$ cat config.mk
export PLATFORM = ihp-sg13g2
export DESIGN_NAME = counter_down_chain
export DESIGN_NICKNAME = d
export VERILOG_FILES = /design/src/rtl/counter_down_chain.sv
export SDC_FILE = /design/constraint.sdc
export NUM_CORES = 1
export LEC_CHECK = 0
export BUFFER_PORTS_ARGS = -buffer_cell sg13g2_buf_2
export CAP_MARGIN = 20
export CORE_MARGIN = 22
export CORE_UTILIZATION = 55
export CTS_BUF_LIST = sg13g2_buf_16
export DETAILED_ROUTE_END_ITERATION = 16
export PLACE_DENSITY = 0.82
export SLEW_MARGIN = 0
export SYNTH_ARGS = -nofsm -noshare
export SYNTH_HDL_FRONTEND = slang
export SYNTH_SLANG_ARGS = --single-unit
$ cat constraint.sdc
create_clock -name clk -period 1.57 [get_ports clk]
set_input_delay 0.157 -clock clk [delete_from_list [all_inputs] [get_ports clk]]
set_output_delay 0.157 -clock clk [all_outputs]
set_load 0.02 [all_outputs]
$ cat src/rtl/counter_down_chain.sv
// Cascaded multi-digit down-counter with per-digit moduli, load clamping,
// a shadow reload register, one-shot/auto-reload modes and a done pulse.
module counter_down_chain #(
  parameter int unsigned             DIGITS = 4,
  parameter int unsigned             W      = 4,
  parameter logic [DIGITS*W-1:0]     MAXV   = {4'd5, 4'd9, 4'd5, 4'd9}
) (
  input  logic                clk,
  input  logic                clearn,
  input  logic [DIGITS*W-1:0] in,
  input  logic                load,
  input  logic                en,
  input  logic                mode,
  output logic [DIGITS*W-1:0] count,
  output logic [DIGITS-1:0]   tc,
  output logic                count_end,
  output logic                done
);

  logic [DIGITS*W-1:0] count_q, count_d;
  logic [DIGITS*W-1:0] shadow_q, shadow_d;
  logic                done_q, done_d;

  logic [DIGITS*W-1:0] clamped;
  logic [DIGITS*W-1:0] decremented;
  logic [DIGITS-1:0]   tc_w;
  logic                all_zero;

  // Per-digit borrow chain, clamp of the load value and terminal counts.
  always_comb begin
    logic         lower_zero;
    logic [W-1:0] dig;
    logic [W-1:0] mx;
    logic [W-1:0] ld;
    clamped     = '0;
    decremented = '0;
    tc_w        = '0;
    lower_zero  = 1'b1;
    for (int unsigned i = 0; i < DIGITS; i++) begin
      dig = count_q[i*W +: W];
      mx  = MAXV[i*W +: W];
      ld  = in[i*W +: W];
      clamped[i*W +: W] = (ld > mx) ? mx : ld;
      if (lower_zero) begin
        decremented[i*W +: W] = (dig == '0) ? mx : dig - 1'b1;
      end else begin
        decremented[i*W +: W] = dig;
      end
      lower_zero = lower_zero & (dig == '0);
      tc_w[i]    = en & lower_zero;
    end
    all_zero = lower_zero;
  end

  // Next-state selection: load beats enable beats hold.
  always_comb begin
    count_d  = count_q;
    shadow_d = shadow_q;
    done_d   = 1'b0;
    if (load) begin
      count_d  = clamped;
      shadow_d = clamped;
    end else if (en) begin
      if (all_zero) begin
        // Expiry: reload only in auto-reload mode; never wrap to all-max.
        if (mode) begin
          count_d = shadow_q;
        end
      end else begin
        count_d = decremented;
        done_d  = (decremented == '0);
      end
    end
  end

  // State registers with asynchronous active-low clear.
  always_ff @(posedge clk or negedge clearn) begin
    if (!clearn) begin
      count_q  <= '0;
      shadow_q <= '0;
      done_q   <= 1'b0;
    end else begin
      count_q  <= count_d;
      shadow_q <= shadow_d;
      done_q   <= done_d;
    end
  end

  assign count     = count_q;
  assign tc        = tc_w;
  assign count_end = all_zero;
  assign done      = done_q;

endmodule

==> results.txt, run 1 <==
- The flow ran to the end, and the final reports show no timing, DRC or antenna violations.
- Metal4 Routed Length: ~330 um
* Area of all placed cells without fillers: about 4200 um2
- Cell internal power was estimated by the tool at approximately 2.0 mW.
- By count the netlist is led by dfrbpq_1 (31), a21oi_1 (21), nor2_1 (20), inv_1 (19), o21ai_1 (19).
* Switching share of power: 0.184
* Pins over their fanout limit: 0
* Total congestion overflow: 0
* Highest attainable clock frequency: 0.645 GHz
* Sequential share of power: 0.459
- Setup violation total in the final timing report: 0
- Path length in cells of the critical path: 6
- The floorplan step defined a die boundary enclosing between 10000 and 15000 um2.
* Type of element capturing the critical path: output port
- The final layout contains just over 300 nets.
* Sw power: 0.462 mW
- Initial detailed-routing violation count: between 150 and 200
- TritonCTS built the clock tree.
- Portion of the post-synthesis area used by sequential elements: 0.465
- Clk pwr share: 0.444
- Source of the critical timing path: count[5]
- Top_reg_cell synth: dfrbpq_1
- The clock passes through at most 2 buffers.
- The number of slew-limit violations in the final report is 0.
- Number of instances in the synthesized netlist: between 200 and 250
* Num ports: 43
- Startpoint types: flip-flop
- Slowest stage cell, crit path: nand4_1
- Buf+Inv Stages, Crit Path: 4
- Crit-path leading delay family: simple AND/OR/NAND/NOR gates
- For this run, the number of Yosys warnings is 1.
- Port bufs: 42
- Register-to-register setup slack: 0.08 ns
- Rel. slew slack: 0.896
- The area growth from synthesis to layout is 27.4%.
- Using the TritonRoute via totals, the vias-per-cell ratio works out to approximately 6.6.
* Clock latency reported for the late side of the worst-skew pair: 0.16 ns
- CTS built an H-tree with a depth of 3.
- The wire-length estimate of the detail-placed layout is around 6000 um.
- Routability-driven placement finished with a final weighted congestion of around 0.53.
- Die Width: 121 um
- Summed negative setup slack over all endpoints: 0 ns
- Floorplan core area: roughly 5800 um2
* Min-Delay Path Class: in2reg
* Cell depth of the worst min-delay path: 3
* Hold slack: slightly below 0.2 ns
* CP dominant cell by count: buf_1
- The clock arrives with approximately 0.0012 ns of skew.
* Total nets after synthesis: approximately 230
- Leakage power: 132 nW
- Clock input transition at the sequential cells of the worst setup and hold paths: ~0.02 ns
* Share of post-route cells with drive strength above 1: 0.214
- Number of tap cells added at floorplan: 0
- Post-synthesis cell area: 3260 um2
- Register bit total from synthesis: 31
- Pre-CTS WS: 0.162 ns
- Worst Path Arrival: about 1.4 ns
- Overall global routing resource usage: 0.0745
- The endpoint identified for the worst register-to-register timing path is count[5].
* Final worst-path cycle share: 0.987
- Worst setup path endpoint: count_end
* Number of cells on the worst reg-to-reg path: 8
- Number of buffers created by CTS: 9
- Along the worst path, the maximum fanout reaches 6.
* Metal3 routed WL: 3300 um
* Yosys top cell area share: 0.465
- Detailed-route DRC error count: 0
* Root cell of the clock tree: buf_16
* Maximum number of pins on one net before global-route repair: 9
* Final Hold Violating Endpoints: 0
- Post-DR wirelength/cell: 27.0 um
* Actual slew at the worst max-slew pin: between 0.2 and 0.3 ns
- Critical Path Max Stage Delay: between 0.2 and 0.3 ns
- Cells traversed along the worst timing path: nor4_2 -> nand4_1 -> buf_1 -> inv_4 -> buf_1 -> buf_2
- Total of max-cap violations: 0
- Dividing total power by cell area gives a power density of between 600 and 700 nW/um2.
- Crit path kind: reg2out
* Routed wire length: approximately 7700 um
- Initial core utilization: 0.562
- Worst IR drop on VDD: around 3.4 mV
- Antenna-violating nets left: 0
- Dominant cells by area after synthesis: dfrbpq_1 (47%), a21oi_1 (5.8%), o21ai_1 (5.3%), nor2_1 (4.4%), a22oi_1 (3.3%)
- Die Span Y: about 120 um
* Initial DRT Pass Iterations: 4
* Library cell with the highest instance count after synthesis: dfrbpq_1
* Critical register-to-register path startpoint: count[5]
- The tree built by TritonCTS fans out to 31 sinks.
- Initial antenna violation count: 0
- Routed Metal2 length: just over 4000 um
* First-pass GRT wire length: around 12000 um
- Avg Inst Size Synth: around 15 um2
* Final antenna diode count: 0
- For this design, the CTS-stage hold fixing added 0 buffers.
- Placed inst area: 3720 um2
* Via count of the first global-routing pass: 1865
* Site row count: 20
- Summing over every cut layer, the via total after detailed routing is around 1900.
* Synth unique cells: 31
- Of the total power, combinational logic draws 0.098.
- Cell taking the most area after synthesis: dfrbpq_1
- Min Tclk post-route: between 1.5 and 2 ns
- STA puts the critical path data required time at 1.41 ns.
* Final setup slack of the worst path: ~0.021 ns
==> worst min-delay path by stage <==
stage	slack [ns]	start	to
CTS	0.19	in[2]	shadow_q[2]
global route	0.20	in[13]	shadow_q[13]
finish	0.19	in[2]	shadow_q[2]
global placement	0.28	shadow_q[14]	shadow_q[14]
floorplan	0.23	en	count[15]
detailed placement	0.29	shadow_q[2]	shadow_q[2]
==> through the flow <==
step	utilization	std cells	total power, mW
after floorplan	-	211	1.30
after global placement	0.640	271	1.39
after detailed placement	0.640	271	1.40
after CTS	0.711	281	2.51
after global routing	0.716	285	2.57
final	0.716	285	2.51
==> power groups by stage <==
stage	combinational [mW]	sequential, mW	clock (mW)
2_1_floorplan	0.126	1.17	0
3_3_place_gp	0.236	1.15	0
3_5_place_dp	0.241	1.16	0
4_1_cts	0.245	1.15	1.12
5_1_grt	0.270	1.15	1.14
6_report	0.245	1.15	1.11
==> flip-flops by register name (all words and copies together), names as in the netlist <==
| name | cells |
|---|---|
| count | 16 |
| shadow_q | 14 |
| done | 1 |
==> cells in the final DEF (no fill, tap or decap), types with 9 or more instances in the layout <==
master and instances:
buf_2 43, dfrbpq_1 31, buf_1 28, a21oi_1 21, inv_1 20, nor2_1 20, o21ai_1 19, nand2_1 11
nor3_1 11, a22oi_1 10, nand3_1 9, buf_16 9
==> logic make-up (layout without fill, tap and decap cells) <==
logic type / count (synthesis) / count (layout) / synth area share
AND/OR/NAND/NOR: 88 / 88 / 0.255
AO/OA/AOI/OAI: 60 / 60 / 0.186
flip-flops: 31 / 31 / 0.465
buffers and inverters: 28 / 102 / 0.0717
multiplexers: 4 / 4 / 0.0222
==> worst register-to-register path: stages, from the launching register on <==
cell,delay (ns)
dfrbpq_1,0.23
nor4_2,0.24
nand4_1,0.27
buf_1,0.16
inv_4,0.05
buf_1,0.14
nand2_1,0.09
and4_1,0.10
a22oi_1,0.08
==> cell type report <==
class | instances | area (um2)
inverter | 21 | 122
clock inverter | 1 | 5.44
multi-input combinational | 152 | 1510
clock buffer | 9 | 408
timing repair buffer | 71 | 593
fill | 274 | 1650
sequential | 31 | 1520
==> routing by layer <==
layer,GRT usage,share of wire,up-vias
Metal5,0,0,-
Metal4,0,0.043,0
Metal3,0.111,0.43,54
Metal2,0.198,0.53,909
Metal1,-,-,927
==> what timing repair did <==
item                       4_1_cts  5_1_grt
setup endpoints to repair        0        4
setup buffers                    0        4
hold endpoints to repair         0        0
resized for setup                0        0
Note: power is estimated with default switching activity, not from simulation.
==> run 2: changes to the inputs <==
- clock period: 1.57 -> 1.6 ns (I/O delays scaled with it)
==> results.txt, run 2 (same netlist as run 1, synthesis figures left out) <==
- The flow ran to the end, and the final reports show no timing, DRC or antenna violations.
* Die Width: between 100 and 150 um
- Area added between synthesis and finish: 25.8%
- Crit path kind: reg2out
* Final worst-path cycle share: 0.899
- STA classifies the critical path startpoint as a flip-flop.
* Cells traversed along the worst timing path: nor4_2 -> nand4_1 -> buf_1 -> inv_4 -> buf_1 -> buf_2
* Clk pwr share: 0.447
* Vias after detailed routing: 1800
* Summed negative setup slack over all endpoints: 0 ns
- After the last flow step, the layout net total stands at 300.
- Buf+Inv Stages, Crit Path: 4
* Sequential share of power: 0.462
- Initial antenna violation count: 0
- At the pin with the least slew margin, the transition time is about 0.27 ns.
- The max-fanout violation count is 0.
* Total die area: between 10000 and 15000 um2
- The register with the most flip-flops in the layout has 16 of them.
- The detailed router finished its first iteration with 103 violations.
- The endpoint identified for the worst register-to-register timing path is count[0].
* Highest attainable clock frequency: roughly 0.70 GHz
- The startpoint identified for the worst register-to-register timing path is count[5].
* Max-slew violation count: 0
- Once the clock tree was built, the setup fixing pass inserted 0 buffers.
- CP dominant cell by count: buf_1
- Final Hold Violating Endpoints: 0
* Max clock buf depth: 2
- Clock sink total: 31
- Power consumption: roughly 2.5 mW
* Overall global routing resource usage: 0.0746
- Register-to-register setup slack: 0.21 ns
* Min-Delay Path Class: in2reg
- Number of buffers created by CTS: 9
- Final antenna diode count: 0
- Via count of the first global-routing pass: 1768
- Number of gates resized after CTS: 0
- Share of post-route cells with drive strength above 1: 0.219
- Top library cells by usage in the layout, fill and taps aside: buf_2 (43), dfrbpq_1 (31), a21oi_1 (21), buf_1 (21)
- Crit-path leading delay family: buffers and inverters
- Along the worst path, the maximum fanout reaches 6.
- In the detailed route, the total length drawn on Metal3 is 3240 um.
- Site row count: 20
* Antenna-violating nets left: 0
* Floorplan core area: between 5000 and 6000 um2
- Fillcell total: between 200 and 300
* Number of cells on the worst reg-to-reg path: 8
- Number of tap cells added at floorplan: 0
- The first global-routing pass estimated between 10000 and 15000 um of wire.
* Rel. slew slack: 0.893
* Source of the critical timing path: count[5]
* Initial DRT Pass Iterations: 4
- Slowest stage cell, crit path: dfrbpq_1
- Switching share of power: 0.186
- Routed Metal2 length: a little under 4000 um
- Leakage power: between 100 and 150 nW
- Worst setup path endpoint: count_end
- Post-detailed-route via-to-cell ratio: 6.47
- Total congestion overflow: 0
- Combinational power share: 0.091
- The cell sitting at the root of the clock tree is a buf_16.
* Unrepaired setup endpoints after global routing: no
* Die Span Y: ~120 um
* TritonCTS clock tree: built
- In this design, the stage delay of the slowest critical-path cell is ~0.24 ns.
- Clock input transition at the sequential cells of the worst setup and hold paths: about 0.02 ns
* Port bufs: 42
* Final setup skew: around 0.0021 ns
- Entering global routing, the biggest net connects 9 pins.
- Detailed-route DRC error count: 0
- Weighted congestion at the end of routability-driven global placement: 0.511
- STA classifies the critical path endpoint as an output port.
- Clock latency reported for the late side of the worst-skew pair: between 0.15 and 0.2 ns
- Sw power: 0.458 mW
- Max-cap violations in this run came to 0.
* Num ports: between 40 and 50
- Pwr dens: 599 nW/um2
* Metal4 Routed Length: around 340 um
- In this run, post-CTS hold repair placed 0 buffers.
- Setup violations remaining at the end of the flow were counted as 0.
* Hpwl dp: roughly 6000 um
- Min Tclk post-route: 1.44 ns
* Worst Path Arrival: 1.28 ns
- Number of levels the H-tree was split into: 3
* Path length in cells of the critical path: 6
* Critical path data required time: 1.44 ns
- Internal Pwr Total: 2.00 mW
* Worst IR drop on VDD: about 5.7 mV
- Routed wire length: about 7500 um
- After detailed routing, the average wire length per cell comes to about 27 um.
* Initial core utilization: 0.562
* Leading cell type in the layout, fill and taps excluded: buf_2
-- run 2: cell count changes in the layout (fill, tap and decap cells not counted) --
cell   delta
buf_1     -7
-- run 2: area by class of cell --
type / count / area (um2) / share of cell area
Sequential cell: 31 / 1520 / 0.370
Multi-Input combinational cell: 152 / 1510 / 0.368
Timing Repair Buffer: 64 / 543 / 0.132
Clock buffer: 9 / 408 / 0.0994
Inverter: 21 / 122 / 0.0296
Clock inverter: 1 / 5.44 / 0.00133
-- run 2: layer usage --
| layer | vias up | track usage | share of wire |
|---|---|---|---|
| Metal4 | 0 | 0 | 0.046 |
| Metal5 | - | 0 | 0 |
| Metal1 | 913 | - | - |
| Metal2 | 819 | 0.198 | 0.52 |
| Metal3 | 68 | 0.112 | 0.43 |
-- run 2: tightest hold or removal path, stage by stage --
cell and delay, ns:
buf_2 0.06, nand2_1 0.05, o21ai_1 0.04
-- run 2: how the worst min path moves through the flow --
stage / from / end / cells past startpoint
3_5_place_dp: shadow_q[1] / shadow_q[1] / 2
6_report: in[9] / count[9] / 3
2_1_floorplan: en / count[15] / 1
3_3_place_gp: shadow_q[4] / shadow_q[4] / 2
5_1_grt: in[9] / count[9] / 3
4_1_cts: in[9] / shadow_q[9] / 3
-- run 2: stage by stage --
stage                util  cell area [um2]  hold WS (ns)  setup WS, ns  std cells
floorplan               -             3260         0.232         0.200        211
global placement    0.636             3690         0.284         0.323        268
detailed placement  0.636             3690         0.286         0.266        268
CTS                 0.708             4110         0.180         0.159        278
global route        0.708             4110         0.189        0.0660        278
finish              0.708             4110         0.192         0.162        278
-- run 2: power by group through the flow --
stage / registers, mW / clock network, mW / logic, mW
5_1_grt: 1.14 / 1.14 / 0.249
3_5_place_dp: 1.14 / 0 / 0.223
2_1_floorplan: 1.15 / 0 / 0.124
6_report: 1.14 / 1.10 / 0.225
4_1_cts: 1.14 / 1.11 / 0.226
3_3_place_gp: 1.14 / 0 / 0.220
